===== src/rtl/bulls_and_cows_gen.sv =====
// Bulls-and-cows scorer: streams a guess one digit per accepted cycle, then scores one position per cycle.
// Optional macro BNC_DUP_CHECK_EN rejects guesses that contain a repeated digit.
module bulls_and_cows_gen #(
    parameter int DIGITS    = 4,
    parameter int DW        = 4,
    parameter int MAX_TRIES = 8,
    localparam int CW       = $clog2(DIGITS + 1),
    localparam int TW       = $clog2(MAX_TRIES + 1)
) (
    input  logic                 clk,
    input  logic                 rst,
    input  logic                 load_secret,
    input  logic [DIGITS*DW-1:0] secret_in,
    input  logic [DW-1:0]        number_in,
    input  logic                 in_valid,
    output logic                 in_ready,
    output logic [CW-1:0]        bulls,
    output logic [CW-1:0]        cows,
    output logic                 valid,
    output logic                 win,
    output logic                 lose,
    output logic [TW-1:0]        tries,
    output logic                 invalid_guess
);

    typedef enum logic [1:0] {IDLE, COLLECT, SCORE, DONE} state_e;

    localparam int IW = $clog2(DIGITS);
    localparam logic [IW-1:0] LAST      = IW'(DIGITS - 1);
    localparam logic [TW-1:0] TRIES_MAX = TW'(MAX_TRIES);
    localparam logic [CW-1:0] ALL_BULLS = CW'(DIGITS);

    state_e                    state_q, state_d;
    logic [IW-1:0]             idx_q, idx_d;
    logic [DIGITS-1:0][DW-1:0] secret_q, secret_d, guess_q, guess_d;
    logic [CW-1:0]             accBulls_q, accBulls_d, accCows_q, accCows_d;
    logic                      accDup_q, accDup_d;
    logic [CW-1:0]             bulls_q, bulls_d, cows_q, cows_d;
    logic [TW-1:0]             tries_q, tries_d;
    logic                      win_q, win_d, lose_q, lose_d;
    logic                      valid_q, valid_d, invalid_q, invalid_d;

    logic          isBull, isCow, isDup, newDup;
    logic [CW-1:0] newBulls, newCows;
    logic [TW-1:0] triesInc;

    always_comb begin
        state_d    = state_q;
        idx_d      = idx_q;
        secret_d   = secret_q;
        guess_d    = guess_q;
        accBulls_d = accBulls_q;
        accCows_d  = accCows_q;
        accDup_d   = accDup_q;
        bulls_d    = bulls_q;
        cows_d     = cows_q;
        tries_d    = tries_q;
        win_d      = win_q;
        lose_d     = lose_q;
        valid_d    = 1'b0;
        invalid_d  = 1'b0;

        // A non-bull position earns a cow if its digit sits anywhere else in the secret.
        isBull = (guess_q[idx_q] == secret_q[idx_q]);
        isCow  = 1'b0;
        for (int j = 0; j < DIGITS; j++)
            if (IW'(j) != idx_q && guess_q[idx_q] == secret_q[j]) isCow = 1'b1;
        isDup = 1'b0;
`ifdef BNC_DUP_CHECK_EN
        for (int j = 0; j < DIGITS; j++)
            if (IW'(j) > idx_q && guess_q[j] == guess_q[idx_q]) isDup = 1'b1;
`endif
        newBulls = accBulls_q + CW'(isBull);
        newCows  = accCows_q + CW'(!isBull && isCow);
        newDup   = accDup_q | isDup;
        triesInc = (tries_q == TRIES_MAX) ? tries_q : tries_q + 1'b1;

        unique case (state_q)
            COLLECT: begin
                if (in_valid) begin
                    guess_d[idx_q] = number_in;
                    if (idx_q == LAST) begin
                        idx_d      = '0;
                        accBulls_d = '0;
                        accCows_d  = '0;
                        accDup_d   = 1'b0;
                        state_d    = SCORE;
                    end else begin
                        idx_d = idx_q + 1'b1;
                    end
                end
            end
            SCORE: begin
                accBulls_d = newBulls;
                accCows_d  = newCows;
                accDup_d   = newDup;
                if (idx_q == LAST) begin
                    idx_d   = '0;
                    valid_d = 1'b1;
                    if (newDup) begin
                        invalid_d = 1'b1;
                        bulls_d   = '0;
                        cows_d    = '0;
                        state_d   = COLLECT;
                    end else begin
                        bulls_d = newBulls;
                        cows_d  = newCows;
                        tries_d = triesInc;
                        if (newBulls == ALL_BULLS) begin
                            win_d   = 1'b1;
                            state_d = DONE;
                        end else if (triesInc == TRIES_MAX) begin
                            lose_d  = 1'b1;
                            state_d = DONE;
                        end else begin
                            state_d = COLLECT;
                        end
                    end
                end else begin
                    idx_d = idx_q + 1'b1;
                end
            end
            default: ;
        endcase

        // A new secret wins over anything else happening this cycle, including a pending result.
        if (load_secret) begin
            secret_d  = secret_in;
            idx_d     = '0;
            bulls_d   = '0;
            cows_d    = '0;
            tries_d   = '0;
            win_d     = 1'b0;
            lose_d    = 1'b0;
            valid_d   = 1'b0;
            invalid_d = 1'b0;
            state_d   = COLLECT;
        end
    end

    always_ff @(posedge clk or posedge rst) begin
        if (rst) begin
            state_q    <= IDLE;
            idx_q      <= '0;
            secret_q   <= '0;
            guess_q    <= '0;
            accBulls_q <= '0;
            accCows_q  <= '0;
            accDup_q   <= 1'b0;
            bulls_q    <= '0;
            cows_q     <= '0;
            tries_q    <= '0;
            win_q      <= 1'b0;
            lose_q     <= 1'b0;
            valid_q    <= 1'b0;
            invalid_q  <= 1'b0;
        end else begin
            state_q    <= state_d;
            idx_q      <= idx_d;
            secret_q   <= secret_d;
            guess_q    <= guess_d;
            accBulls_q <= accBulls_d;
            accCows_q  <= accCows_d;
            accDup_q   <= accDup_d;
            bulls_q    <= bulls_d;
            cows_q     <= cows_d;
            tries_q    <= tries_d;
            win_q      <= win_d;
            lose_q     <= lose_d;
            valid_q    <= valid_d;
            invalid_q  <= invalid_d;
        end
    end

    assign in_ready      = (state_q == COLLECT);
    assign bulls         = bulls_q;
    assign cows          = cows_q;
    assign valid         = valid_q;
    assign win           = win_q;
    assign lose          = lose_q;
    assign tries         = tries_q;
    assign invalid_guess = invalid_q;

endmodule

===== config.mk =====
export PLATFORM = asap7
export DESIGN_NAME = bulls_and_cows_gen
export DESIGN_NICKNAME = d
export VERILOG_FILES = /design/src/rtl/bulls_and_cows_gen.sv
export SDC_FILE = /design/constraint.sdc
export NUM_CORES = 1
export LEC_CHECK = 0
export ABC_CLOCK_PERIOD_IN_PS = 1040
export BUFFER_PORTS_ARGS = -buffer_cell BUFx4_ASAP7_75t_R
export CAP_MARGIN = 20
export CORE_ASPECT_RATIO = 2
export CORE_UTILIZATION = 35
export CORNER = TC
export CTS_CLUSTER_DIAMETER = 8
export CTS_CLUSTER_SIZE = 14
export DETAILED_ROUTE_END_ITERATION = 12
export GPL_TIMING_DRIVEN = 1
export PLACE_DENSITY = 0.5
export SLEW_MARGIN = 15
export SYNTH_ARGS = -nofsm -noshare
export SYNTH_HDL_FRONTEND = slang
export SYNTH_SLANG_ARGS = --single-unit

===== constraint.sdc =====
# times in ps, capacitances in fF
create_clock -name clk -period 1040 [get_ports clk]
set_input_delay 208 -clock clk [delete_from_list [all_inputs] [get_ports clk]]
set_output_delay 208 -clock clk [all_outputs]
set_load 0.5 [all_outputs]

# Word-level counts from Yosys, hierarchy flattened
# Cells that the tools add are included.
dict set report totals {
  reg_bits 55
  input_bits 24
  output_inout_bits 15
  word_cells 113
}
dict set report classes {
  addsub 4
  magnitude_cmp 2
  eq_ne 20
  n_mux 48
  n_reduce_logical 21
}
# operator n
set op_table {}
lappend op_table {{4-bit two-way mux} 7}
lappend op_table {{3-bit two-way mux} 8}
lappend op_table {{4-bit equality test} 5}
lappend op_table {{2-bit two-way mux} 9}
lappend op_table {{4-bit binary-select mux with 2-bit select} 2}
lappend op_table {{16-bit bitwise mux} 1}
lappend op_table {{1-bit two-way mux} 16}
lappend op_table {{3-bit one-hot mux with 2 select lines} 2}
lappend op_table {{2-bit nonzero test} 6}
lappend op_table {{4-bit demux with 2-bit select} 1}
lappend op_table {{4-bit equality test, second input constant} 2}
lappend op_table {{2-bit one-hot mux with 2 select lines} 2}
lappend op_table {{4-bit AND reduction} 2}
lappend op_table {{3-bit by 1-bit adder with 3-bit output} 2}
lappend op_table {{1-bit logical AND} 6}
lappend op_table {{3-bit inequality test, second input constant} 2}
lappend op_table {{2-bit AND reduction} 3}
lappend op_table {{3-bit AND reduction} 2}
lappend op_table {{4-bit by 1-bit adder with 4-bit output, second input constant} 1}
lappend op_table {{2-bit equality test, second input constant} 2}
lappend op_table {{2-bit inequality test, first input constant} 2}
lappend op_table {{2-bit inequality test, second input constant} 2}
lappend op_table {{3-bit equality test, second input constant} 1}
lappend op_table {{2-bit by 3-bit < comparator with 1-bit output, second input constant} 1}
lappend op_table {{8 further kinds} 8}

# Longest topological paths before layout
# Gate-level depths: netlist of run 1.
dict set report logic_depth {
  word_depth 13
  mapped_depth 10
  depth_no_buf 8
}

# Worst setup path before layout of run 1
# No wires, ideal clock.
dict set report synth_timing {
  kind {input to register}
  from {in in_valid}
  to {reg guess_q[2] (netlist name)}
  setup_ps 18.8
  arrival_time_ps 365.0
  required_ps 1021.2
  setup_slack_ps 656.2
  path_stages 6
  path_buffers 1
  cell_sequence {AND3x1 -> INVx1 -> OR3x1 -> BUFx2 -> NAND2x1 -> OA21x2}
}
dict set report synth_via {
  elab_chain_cells 1
}
# item line_no
set synth_rtl {}
lappend synth_rtl {{from (decl)} 15} ;# input logic in_valid,
lappend synth_rtl {{2-bit AND reduction (no line)} n/a}
lappend synth_rtl {{to (signal assigned)} 161} ;# guess_q <= guess_d;
lappend synth_rtl {{to (decl)} 35} ;# logic [DIGITS-1:0][DW-1:0] secret_q, secret_d, guess_q, guess_d;
# No other way between the ends.
# A chain may end at the register's enable or synchronous reset.

# Final worst setup path of run 1
dict set report layout_timing {
  from {reg idx_q[1]}
  to {reg cows_q[1], in the netlist cows[1]}
}
dict set report layout_via {
  elab_chain_cells 13
  elab_cells_between_ends 30
  classes_between {add/sub (1); eq/ne (9); mux (11); reduce/logical (9)}
}
# item line_no
set layout_rtl {}
lappend layout_rtl {{from (decl)} 34} ;# logic [IW-1:0] idx_q, idx_d;
lappend layout_rtl {{from (signal assigned)} 159} ;# idx_q <= idx_d;
lappend layout_rtl {{4-bit binary-select mux with 2-bit select} {64, 67}}
lappend layout_rtl {{4-bit two-way mux (implied by the code)} {64, 67}}
lappend layout_rtl {{4-bit equality test} 67} ;# if (IW'(j) != idx_q && guess_q[idx_q] == secret_q[j]) isCow = 1'b1;
lappend layout_rtl {{1-bit logical AND} 67}
lappend layout_rtl {{1-bit two-way mux (4 in a row)} 67}
lappend layout_rtl {{1-bit logical AND} 74} ;# newCows = accCows_q + CW'(!isBull && isCow);
lappend layout_rtl {{3-bit by 1-bit adder with 3-bit output} 74}
lappend layout_rtl {{3-bit two-way mux} 97} ;# if (idx_q == LAST) begin
lappend layout_rtl {{3-bit two-way mux} 78} ;# unique case (state_q)
lappend layout_rtl {{3-bit two-way mux} 127} ;# if (load_secret) begin
lappend layout_rtl {{to (signal assigned)} 166} ;# cows_q <= cows_d;
lappend layout_rtl {{to (decl)} 38} ;# logic [CW-1:0] bulls_q, bulls_d, cows_q, cows_d;
# Parallel ways exist; a longest one is shown, timed or not. The select of a mux whose other input is x is not followed.

==> results of run 1 <==
## layer usage
layer / global-route usage, % / vias to the layer above
M1: - / 1372
M2: 12.0 / 2044
M5: 2.56 / 0
M3: 17.8 / 112
M7: 0 / -
M4: 1.14 / 36
M6: 0 / 0
## stage by stage
stage                     power (µW)  instances
after detailed placement         140        571
after global placement           139        571
after floorplan                  131        424
after CTS                        175        578
final                            174        578
after global routing             180        578
## cell usage in the layout (no fill, tap or decap), drive strengths merged, types with 3 or more instances in the layout
master and instances:
BUF 46, OR2 3, AO211 5, AO21 20, DFFASRHQN 55, NAND2 48, AOI21 5, AND2 16
NOR2 8, TIEHI 55, XNOR2 16, OA211 14, INV 45, AOI211 5, OR4 3, OA21 39
XOR2 6, AND3 7, OAI21 8, OAI22 4, AO32 6, AO22 4, OR3 16
## worst max-delay path by stage
| stage | endpoint | depth (start not counted) |
|---|---|---|
| 3_3_place_gp | cows[1] | 8 |
| 6_report | cows[1] | 8 |
| 5_1_grt | state_q[1] | 8 |
| 3_5_place_dp | state_q[1] | 8 |
| 4_1_cts | state_q[1] | 8 |
| 2_1_floorplan | guess_q[2] | 6 |
## kinds of logic after synthesis
family | synth area share, %
compound gates | 27.4
simple gates | 19.1
buf+inv | 6.90
flops | 39.8
xor+xnor | 6.73
other cells | 0.167
## flip-flops by register name, indices dropped and copies added, names as in the netlist, 2 cells and up
signal and count:
tries 4, secret_q 16, cows 3, idx_q 2, accBulls_q 3, state_q 2, guess_q 16, bulls 3
accCows_q 3
## worst max-delay path: cells and delay by family, from the launching register on
family | cells | cell delay [ps]
simple gates | 3 | 102
flops | 1 | 122
xor+xnor | 1 | 38
compound gates | 3 | 127
buf+inv | 1 | 59
## power breakdown
part	internal, µW	total [µW]	leakage (µW)	switching (µW)
clock network	16.0	35.4	0.00114	19.4
registers	58.9	68.0	0.00943	9.12
logic	37.5	70.1	0.0321	32.6
## layout make-up
type,instances,area [µm²]
inverters,45,2.03
clock buffers,7,0.889
well taps,126,3.67
multi-input cells,250,27.9
fillers,797,84.3
repair buffers,39,3.95
flip-flops and latches,55,20.8
tie cells,56,2.45
==> results by group, run 1 <==
Worst setup path
  • CP required: 1083 ps
  • CP Class: reg2reg
  • R2R Path End: cows[1]
  • Arrival time at the worst endpoint: 511 ps
  • Setup crit start kind: flop
  • Worst flop-to-flop path startpoint: idx_q[1]
  • Crit. End Element: flop
  • Cell Chain, Critical Path: INVx2, OA211x2, OR2x2, XOR2x2, AND5x1, OA31x2, OR2x2, AO32x1
  • CP peak stage delay: 122 ps
  • Most frequent CP cell: OR2x2
  • R2r worst-path depth: 8
  • R2R Setup Slk: 572 ps
  • Crit path from: idx_q[1]
  • CP max FO: 16
  • CP max-delay cell: DFFASRHQNx1

Synth
  • Prevailing post-synth register cell: DFFASRHQNx1
  • Synth area leader: DFFASRHQNx1
  • #FFs+latches synth: 55
  • Synth cell count leaders: 55 x DFFASRHQNx1, 48 x NAND2x1, 42 x INVx1, 39 x OA21x2, 20 x AO21x1
  • Post-synth top area share: 39.8%
  • Seq/Total Area, Yosys: 39.8%
  • Distinct cells, synth: 42
  • FFs w/ async S/R, synth: 100%
  • Largest cells by area after synthesis: DFFASRHQNx1 40%, NAND2x1 8.0%, OA21x2 7.6%, XNOR2x2 4.9%, INVx1 3.5%
  • Post-Syn Area: 52.4 µm²
  • Most frequent cell after synthesis: DFFASRHQNx1
  • Synthesized area per cell: 0.142 µm²
  • YS warnings: 1
  • Cells after synthesis: 370

STA
  • Final TNS setup: 0 ps
  • Hold Vio Cnt, Final: 0
  • FMAX: 2130 MHz
  • Tmin final: 468 ps
  • Endpoints failing setup: 0
  • Max-Slew Margin vs Limit: 23.9%
  • RSZ-0062 raised after global routing: false
  • WHS: 57.5 ps
  • Final WS setup: 572 ps
  • Crit share post-route: 45.0%
  • Slew @ Worst Pin: 244 ps
  • Clock Skews: 4.67 ps
  • Fin. max-slew vios: 0

Routing
  • Detailed Routing Iterations Pass 1: 2
  • WL M2: 353 µm
  • M4 routed WL: 33 µm
  • DR iter-0 viols: 93
  • Routed Antenna Nets: 0
  • Top layer in use: M5
  • Via/cell ratio: 6.17
  • WL/cell: 1.99 µm
  • Vias: 3564
  • Residual DRC count: 0
  • WL final: 1150 µm
  • WL M3: 715 µm

Floorplan
  • Core area: 146 µm²
  • # rows: 63
  • I/O Pins: 39
  • Die area: 206 µm²
  • Height of the die: 19.3 µm
  • Starting Density: 35.9%
  • Die W: 10.7 µm

CTS
  • Total clock sinks: 55
  • Cts hold-fix bufs: 0
  • Maximum clock insertion buffer count: 2
  • Worst-Skew Late Latency: 61 ps
  • Worst-path clk slew: 29 ps
  • CTS resizes: 0
  • Total CTS buffers: 5
  • Root Buffer: BUFx4
  • Post-CTS Setup Bufs: 0
  • CTS tree: done
  • H-tree lvl count: 2

Global route
  • Grt ovf: 0
  • Wire length of the first global-routing pass: 1780 µm
  • Tot GR Track Use: 7.04%
  • Vias in the first global route: 3367
  • Largest net degree at the start of global routing: 56

Worst hold path
  • Hold depth: 1
  • Hold wc startpoint: bulls[2]
  • Worst Hold Class: reg2reg
  • Hold Path End: bulls[2]

Power and ir drop
  • Leak: 0.0427 µW
  • PD cells: 2810 mW/mm²
  • Worst VDD drop: 0.000841 V

Place
  • Final GP Congestion: 0.551
  • Port bufs: 37
  • Final HPWL DP: 899 µm
  • Dpl ws: 575 ps
  • Placed Area: 60.8 µm²

Status
  • Status: finished clean

Job
  • Max-cap viol count: 0

Cells and area
  • Area Overhead vs Synth: 17.7%
  • Antenna Cells: 0
  • Final Cell Area: 61.7 µm²
  • Post-layout nets: 476
  • Proportion of layout cells with a drive suffix above 1: 34.7%
  • Final core utilization: 42.3%
Power figures use the tool's default switching activity.
==> inputs of run 2 (changes only) <==
--- a/config.mk
+++ b/config.mk
@@ -5,7 +5,8 @@
 export SDC_FILE = /design/constraint.sdc
 export NUM_CORES = 1
 export LEC_CHECK = 0
-export ABC_CLOCK_PERIOD_IN_PS = 1040
+export ABC_AREA = 1
+export ABC_CLOCK_PERIOD_IN_PS = 450
 export BUFFER_PORTS_ARGS = -buffer_cell BUFx4_ASAP7_75t_R
 export CAP_MARGIN = 20
 export CORE_ASPECT_RATIO = 2
==> constraint.sdc (replaced) <==
# times in ps, capacitances in fF
create_clock -name clk -period 450 [get_ports clk]
set_input_delay 90 -clock clk [delete_from_list [all_inputs] [get_ports clk]]
set_output_delay 90 -clock clk [all_outputs]
set_load 0.5 [all_outputs]
==> results by group, run 2 <==
Worst setup path
  • Worst flop-to-flop path startpoint: idx_q[0]
  • CP Class: reg2reg
  • Arrival time at the worst endpoint: 451 ps
  • R2R Setup Slk: 43 ps
  • CP required: 494 ps
  • Setup crit start kind: flop
  • CP max FO: 7
  • R2R Path End: state_q[1]
  • Crit. End Element: flop
  • R2r worst-path depth: 11

CTS
  • Worst-path clk slew: 32 ps
  • Cts hold-fix bufs: 0
  • CTS tree: done
  • Root Buffer: BUFx4
  • Maximum clock insertion buffer count: 2
  • Post-CTS Setup Bufs: 0
  • Total CTS buffers: 5
  • CTS resizes: 0
  • Worst-Skew Late Latency: 61 ps
  • Total clock sinks: 55
  • H-tree lvl count: 2

Synth
  • Synth area leader: DFFASRHQNx1
  • Cells after synthesis: 391
  • YS warnings: 1
  • FFs w/ async S/R, synth: 100%
  • Prevailing post-synth register cell: DFFASRHQNx1
  • Most frequent cell after synthesis: INVx1
  • Post-synth top area share: 39.3%
  • Post-Syn Area: 53.0 µm²
  • Seq/Total Area, Yosys: 39.3%
  • Distinct cells, synth: 33
  • #FFs+latches synth: 55
  • Synthesized area per cell: 0.136 µm²
  • Synth cell count leaders: 68 x INVx1, 57 x NOR2x1, 55 x DFFASRHQNx1, 40 x AO21x1, 26 x OAI21x1
  • Largest cells by area after synthesis: DFFASRHQNx1 39%, NOR2x1 9.4%, AO21x1 6.6%, NAND3x1 5.7%, OAI21x1 5.7%

STA
  • Max-Slew Margin vs Limit: 26.2%
  • Slew @ Worst Pin: 236 ps
  • Fin. max-slew vios: 0
  • Tmin final: 407 ps
  • Hold Vio Cnt, Final: 0
  • Final TNS setup: 0 ps
  • WHS: 50.3 ps
  • RSZ-0062 raised after global routing: false
  • Crit share post-route: 90.4%
  • Endpoints failing setup: 0
  • Clock Skews: 5.07 ps
  • FMAX: 2460 MHz

Floorplan
  • I/O Pins: 39
  • # rows: 64
  • Starting Density: 35.5%
  • Die W: 10.7 µm
  • Die area: 208 µm²
  • Height of the die: 19.4 µm
  • Core area: 149 µm²

Worst hold path
  • Hold wc startpoint: secret_in[7]
  • Worst Hold Class: in2reg
  • Hold depth: 2
  • Hold Path End: secret_q[7]

Cells and area
  • Proportion of layout cells with a drive suffix above 1: 17.0%
  • Final Cell Area: 62.9 µm²
  • Area Overhead vs Synth: 18.7%
  • Most common library cell in the layout ignoring fill and taps: INVx1
  • Post-layout nets: 504
  • Final Non-Filler Cells: 609
  • Commonest non-fill, non-tap cells in the layout: 67 x INVx1, 57 x NOR2x1, 55 x DFFASRHQNx1, 55 x TIEHIx1, 42 x BUFx4
  • Antenna Cells: 0
  • Final core utilization: 42.1%

Power and ir drop
  • Clock power share: 10.4%
  • Internal power: 381 µW
  • Combinational Power Share: 62.6%
  • Net Sw Power: 387 µW
  • Sequential Power Share: 27.0%
  • Worst VDD drop: 0.00300 V
  • Leak: 0.0395 µW
  • PD cells: 12200 mW/mm²
  • Sw frac: 50.3%

Place
  • Inst Count DP: 601
  • Placed Area: 62.0 µm²
  • Final GP Congestion: 0.513
  • Final HPWL DP: 759 µm
  • Port bufs: 37

Routing
  • Routed Antenna Nets: 0
  • Detailed Routing Iterations Pass 1: 3
  • DR iter-0 viols: 77
  • Top layer in use: M5
  • Residual DRC count: 0
  • Vias: 3324
  • Via/cell ratio: 5.46
  • WL M2: 407 µm
  • WL M3: 493 µm
  • WL final: 961 µm
  • WL/cell: 1.58 µm
  • M4 routed WL: 39 µm

Status
  • Status: finished clean

Global route
  • Vias in the first global route: 3086
  • Tot GR Track Use: 5.90%
  • Wire length of the first global-routing pass: 1550 µm
  • Grt ovf: 0
  • Largest net degree at the start of global routing: 56

Job
  • Max-cap viol count: 0
## run 2: final cells by class
type | instances | area [µm²]
repair buffers | 42 | 4.27
well taps | 128 | 3.73
flip-flops and latches | 55 | 20.8
clock buffers | 6 | 0.685
fillers | 808 | 86.4
clock inverters | 2 | 0.190
tie cells | 56 | 2.45
multi-input cells | 248 | 27.5
inverters | 72 | 3.25
## run 2: how the worst max path moves through the flow
stage | cells after the start | start | slack (ps) | end
CTS | 11 | idx_q[0] | 43 | state_q[1]
global placement | 11 | idx_q[0] | 45 | win
finish | 11 | idx_q[0] | 43 | state_q[1]
floorplan | 14 | idx_q[0] | 78 | lose
detailed placement | 11 | idx_q[0] | 46 | win
global route | 12 | idx_q[0] | 27 | state_q[1]
## run 2: logic make-up (layout without fill, tap and decap cells)
family	Yosys count	in the layout	share of synthesized area (%)
AND/OR/NAND/NOR	132	132	26.7
AO/OA/AOI/OAI	104	104	21.4
buffers and inverters	86	122	8.69
flip-flops	55	55	39.3
XOR/XNOR	12	12	3.74
other	2	56	0.165
## run 2: power by group through the flow
stage	Combinational (µW)	Clock, µW	Sequential [µW]
global route	507	84.9	211
floorplan	444	0	204
CTS	485	81.3	208
detailed placement	484	0	212
finish	481	79.7	207
global placement	485	0	212
## run 2: layer usage
| metal | GRT usage [%] | vias to the layer above |
|---|---|---|
| M7 | 0 | - |
| M6 | 0 | 0 |
| M2 | 13.6 | 1845 |
| M3 | 12.1 | 97 |
| M1 | - | 1361 |
| M4 | 1.39 | 21 |
| M5 | 1.61 | 0 |
## run 2: critical path, cell delays in order, from the launching register on
cell         delay, ps
DFFASRHQNx1         96
BUFx3               43
NOR2x2              15
OAI21x1             25
NAND2x1             30
XNOR2x2             43
NAND2x2             14
NOR2x2              21
NAND3x2             26
XOR2x1              40
AOI21x1             17
OAI21x1             14
## run 2: through the flow
stage	setup WS [ps]	total power, µW
6_report	43.3	768
5_1_grt	27.0	802
3_5_place_dp	46.0	696
3_3_place_gp	44.9	697
2_1_floorplan	77.6	648
4_1_cts	43.2	774
==> inputs of run 3 (changes only) <==
--- a/config.mk
+++ b/config.mk
@@ -9,6 +9,8 @@
 export ABC_CLOCK_PERIOD_IN_PS = 450
 export BUFFER_PORTS_ARGS = -buffer_cell BUFx4_ASAP7_75t_R
 export CAP_MARGIN = 20
+export CELL_PAD_IN_SITES_DETAIL_PLACEMENT = 1
+export CELL_PAD_IN_SITES_GLOBAL_PLACEMENT = 2
 export CORE_ASPECT_RATIO = 2
 export CORE_UTILIZATION = 35
 export CORNER = TC
@@ -16,7 +18,7 @@
 export CTS_CLUSTER_SIZE = 14
 export DETAILED_ROUTE_END_ITERATION = 12
 export GPL_TIMING_DRIVEN = 1
-export PLACE_DENSITY = 0.5
+export PLACE_DENSITY = 0.69
 export SLEW_MARGIN = 15
 export SYNTH_ARGS = -nofsm -noshare
 export SYNTH_HDL_FRONTEND = slang
==> results by group, run 3 (synthesis results as in run 2) <==
Status
  • Status: finished clean

Floorplan
  • Die area: 208 µm²
  • Core area: 149 µm²
  • I/O Pins: 39
  • Height of the die: 19.4 µm
  • Starting Density: 35.5%
  • # rows: 64
  • Die W: 10.7 µm

CTS
  • CTS resizes: 0
  • Root Buffer: BUFx4
  • Cts hold-fix bufs: 0
  • Post-CTS Setup Bufs: 0
  • CTS tree: done
  • Total clock sinks: 55
  • Total CTS buffers: 5
  • H-tree lvl count: 2
  • Worst-Skew Late Latency: 62 ps
  • Worst-path clk slew: 33 ps
  • Maximum clock insertion buffer count: 2

Power and ir drop
  • PD cells: 12200 mW/mm²
  • Leak: 0.0393 µW
  • Power, Total: 768 µW
  • Worst VDD drop: 0.00284 V

STA
  • Hold Vio Cnt, Final: 0
  • RSZ-0062 raised after global routing: false
  • Slew @ Worst Pin: 231 ps
  • FMAX: 2440 MHz
  • Clock Skews: 5.75 ps
  • Crit share post-route: 91.1%
  • Final TNS setup: 0 ps
  • Endpoints failing setup: 0
  • Max-Slew Margin vs Limit: 28.0%
  • Fin. max-slew vios: 0
  • Final WS setup: 40.1 ps
  • Tmin final: 410 ps

Worst setup path
  • CP bufs+invs: 2
  • Setup crit start kind: flop
  • Crit. End Element: flop
  • CP required: 491 ps
  • CP max-delay cell: DFFASRHQNx1
  • CP Class: reg2reg
  • Arrival time at the worst endpoint: 451 ps
  • CP max FO: 10
  • CP peak stage delay: 100 ps
  • CP top delay family: flip-flops
  • Cell Chain, Critical Path: INVx3, NOR2x2, AO22x1, NOR2x1, XOR2x1, NAND2x2, NOR2x2, XOR2x1, AOI21x1, INVx2, OAI21x1, AOI21x1

Place
  • Dpl ws: 41.5 ps
  • Final HPWL DP: 809 µm
  • Final GP Congestion: 0.523
  • Port bufs: 37

Cells and area
  • Antenna Cells: 0
  • Proportion of layout cells with a drive suffix above 1: 16.5%
  • Most common library cell in the layout ignoring fill and taps: INVx1
  • Area Overhead vs Synth: 18.3%
  • Post-layout nets: 501
  • Commonest non-fill, non-tap cells in the layout: 67 x INVx1, 57 x NOR2x1, 55 x DFFASRHQNx1, 55 x TIEHIx1, 42 x BUFx4

Routing
  • Routed Antenna Nets: 0
  • Vias: 3370
  • Residual DRC count: 0
  • M4 routed WL: 35 µm
  • WL/cell: 1.67 µm
  • WL M3: 540 µm
  • Detailed Routing Iterations Pass 1: 3
  • WL M2: 412 µm
  • Via/cell ratio: 5.56
  • WL final: 1010 µm
  • DR iter-0 viols: 58

Global route
  • M2 usage: 14.4%
  • M4 GRT Util: 1.29%
  • Vias in the first global route: 3455
  • Wire length of the first global-routing pass: 1710 µm
  • Tot GR Track Use: 6.46%
  • Largest net degree at the start of global routing: 56
  • M3 Use GR: 13.9%
  • Busiest grt layer: M2
  • Grt ovf: 0

Worst hold path
  • Worst Hold Class: in2reg

Job
  • Max-cap viol count: 0
## run 3: changes by cell type in the layout (fill, tap and decap cells not counted), sizes merged
cell / delta
BUF: -3
## run 3: routing by layer
layer / part of all wire (%) / up-vias
M7: 0 / -
M6: 0 / 0
M5: 2.3 / 0
M4: 3.5 / 21
M3: 53 / 77
M2: 41 / 1915
M1: - / 1357
## run 3: through the flow
step                cells  instance area, µm²  util [%]  hold WS (ps)
floorplan             445                55.4         -          56.0
global placement      598                61.8      41.4          57.5
detailed placement    598                61.8      41.4          58.2
CTS                   606                62.7      42.0          49.5
global route          606                62.7      42.0          47.5
finish                606                62.7      42.0          51.8
## run 3: final cells by class
class	instances	area (µm²)
Timing Repair Buffer	39	4.07
Multi-Input combinational cell	248	27.5
Tie cell	56	2.45
Clock buffer	6	0.714
Clock inverter	2	0.175
Fill cell	992	86.6
Sequential cell	55	20.8
Inverter	72	3.25
Tap cell	128	3.73
## run 3: final timing paths
check / to / depth (start not counted) / slack, ps / startpoint
max in group asynchronous: secret_q[15] / 2 / 318 / rst
max: lose / 12 / 40 / idx_q[1]
min reg2reg: accCows_q[1] / 1 / 57 / accCows_q[1]
min in group asynchronous: guess_q[13] / 2 / 88 / rst
max reg2reg: lose / 12 / 40 / idx_q[1]
min: secret_q[11] / 2 / 52 / secret_in[11]
## run 3: worst register-to-register path: stages (launching register included)
cell	delay, ps
DFFASRHQNx1	100
INVx3	47
NOR2x2	35
AO22x1	38
NOR2x1	16
XOR2x1	28
NAND2x2	13
NOR2x2	22
XOR2x1	34
AOI21x1	24
INVx2	13
OAI21x1	11
AOI21x1	13
## run 3: power breakdown
group,switching [µW],leakage (µW),internal [µW]
Combinational,299,0.0292,182
Clock,48.1,0.00111,32.0
Sequential,40.6,0.00899,166
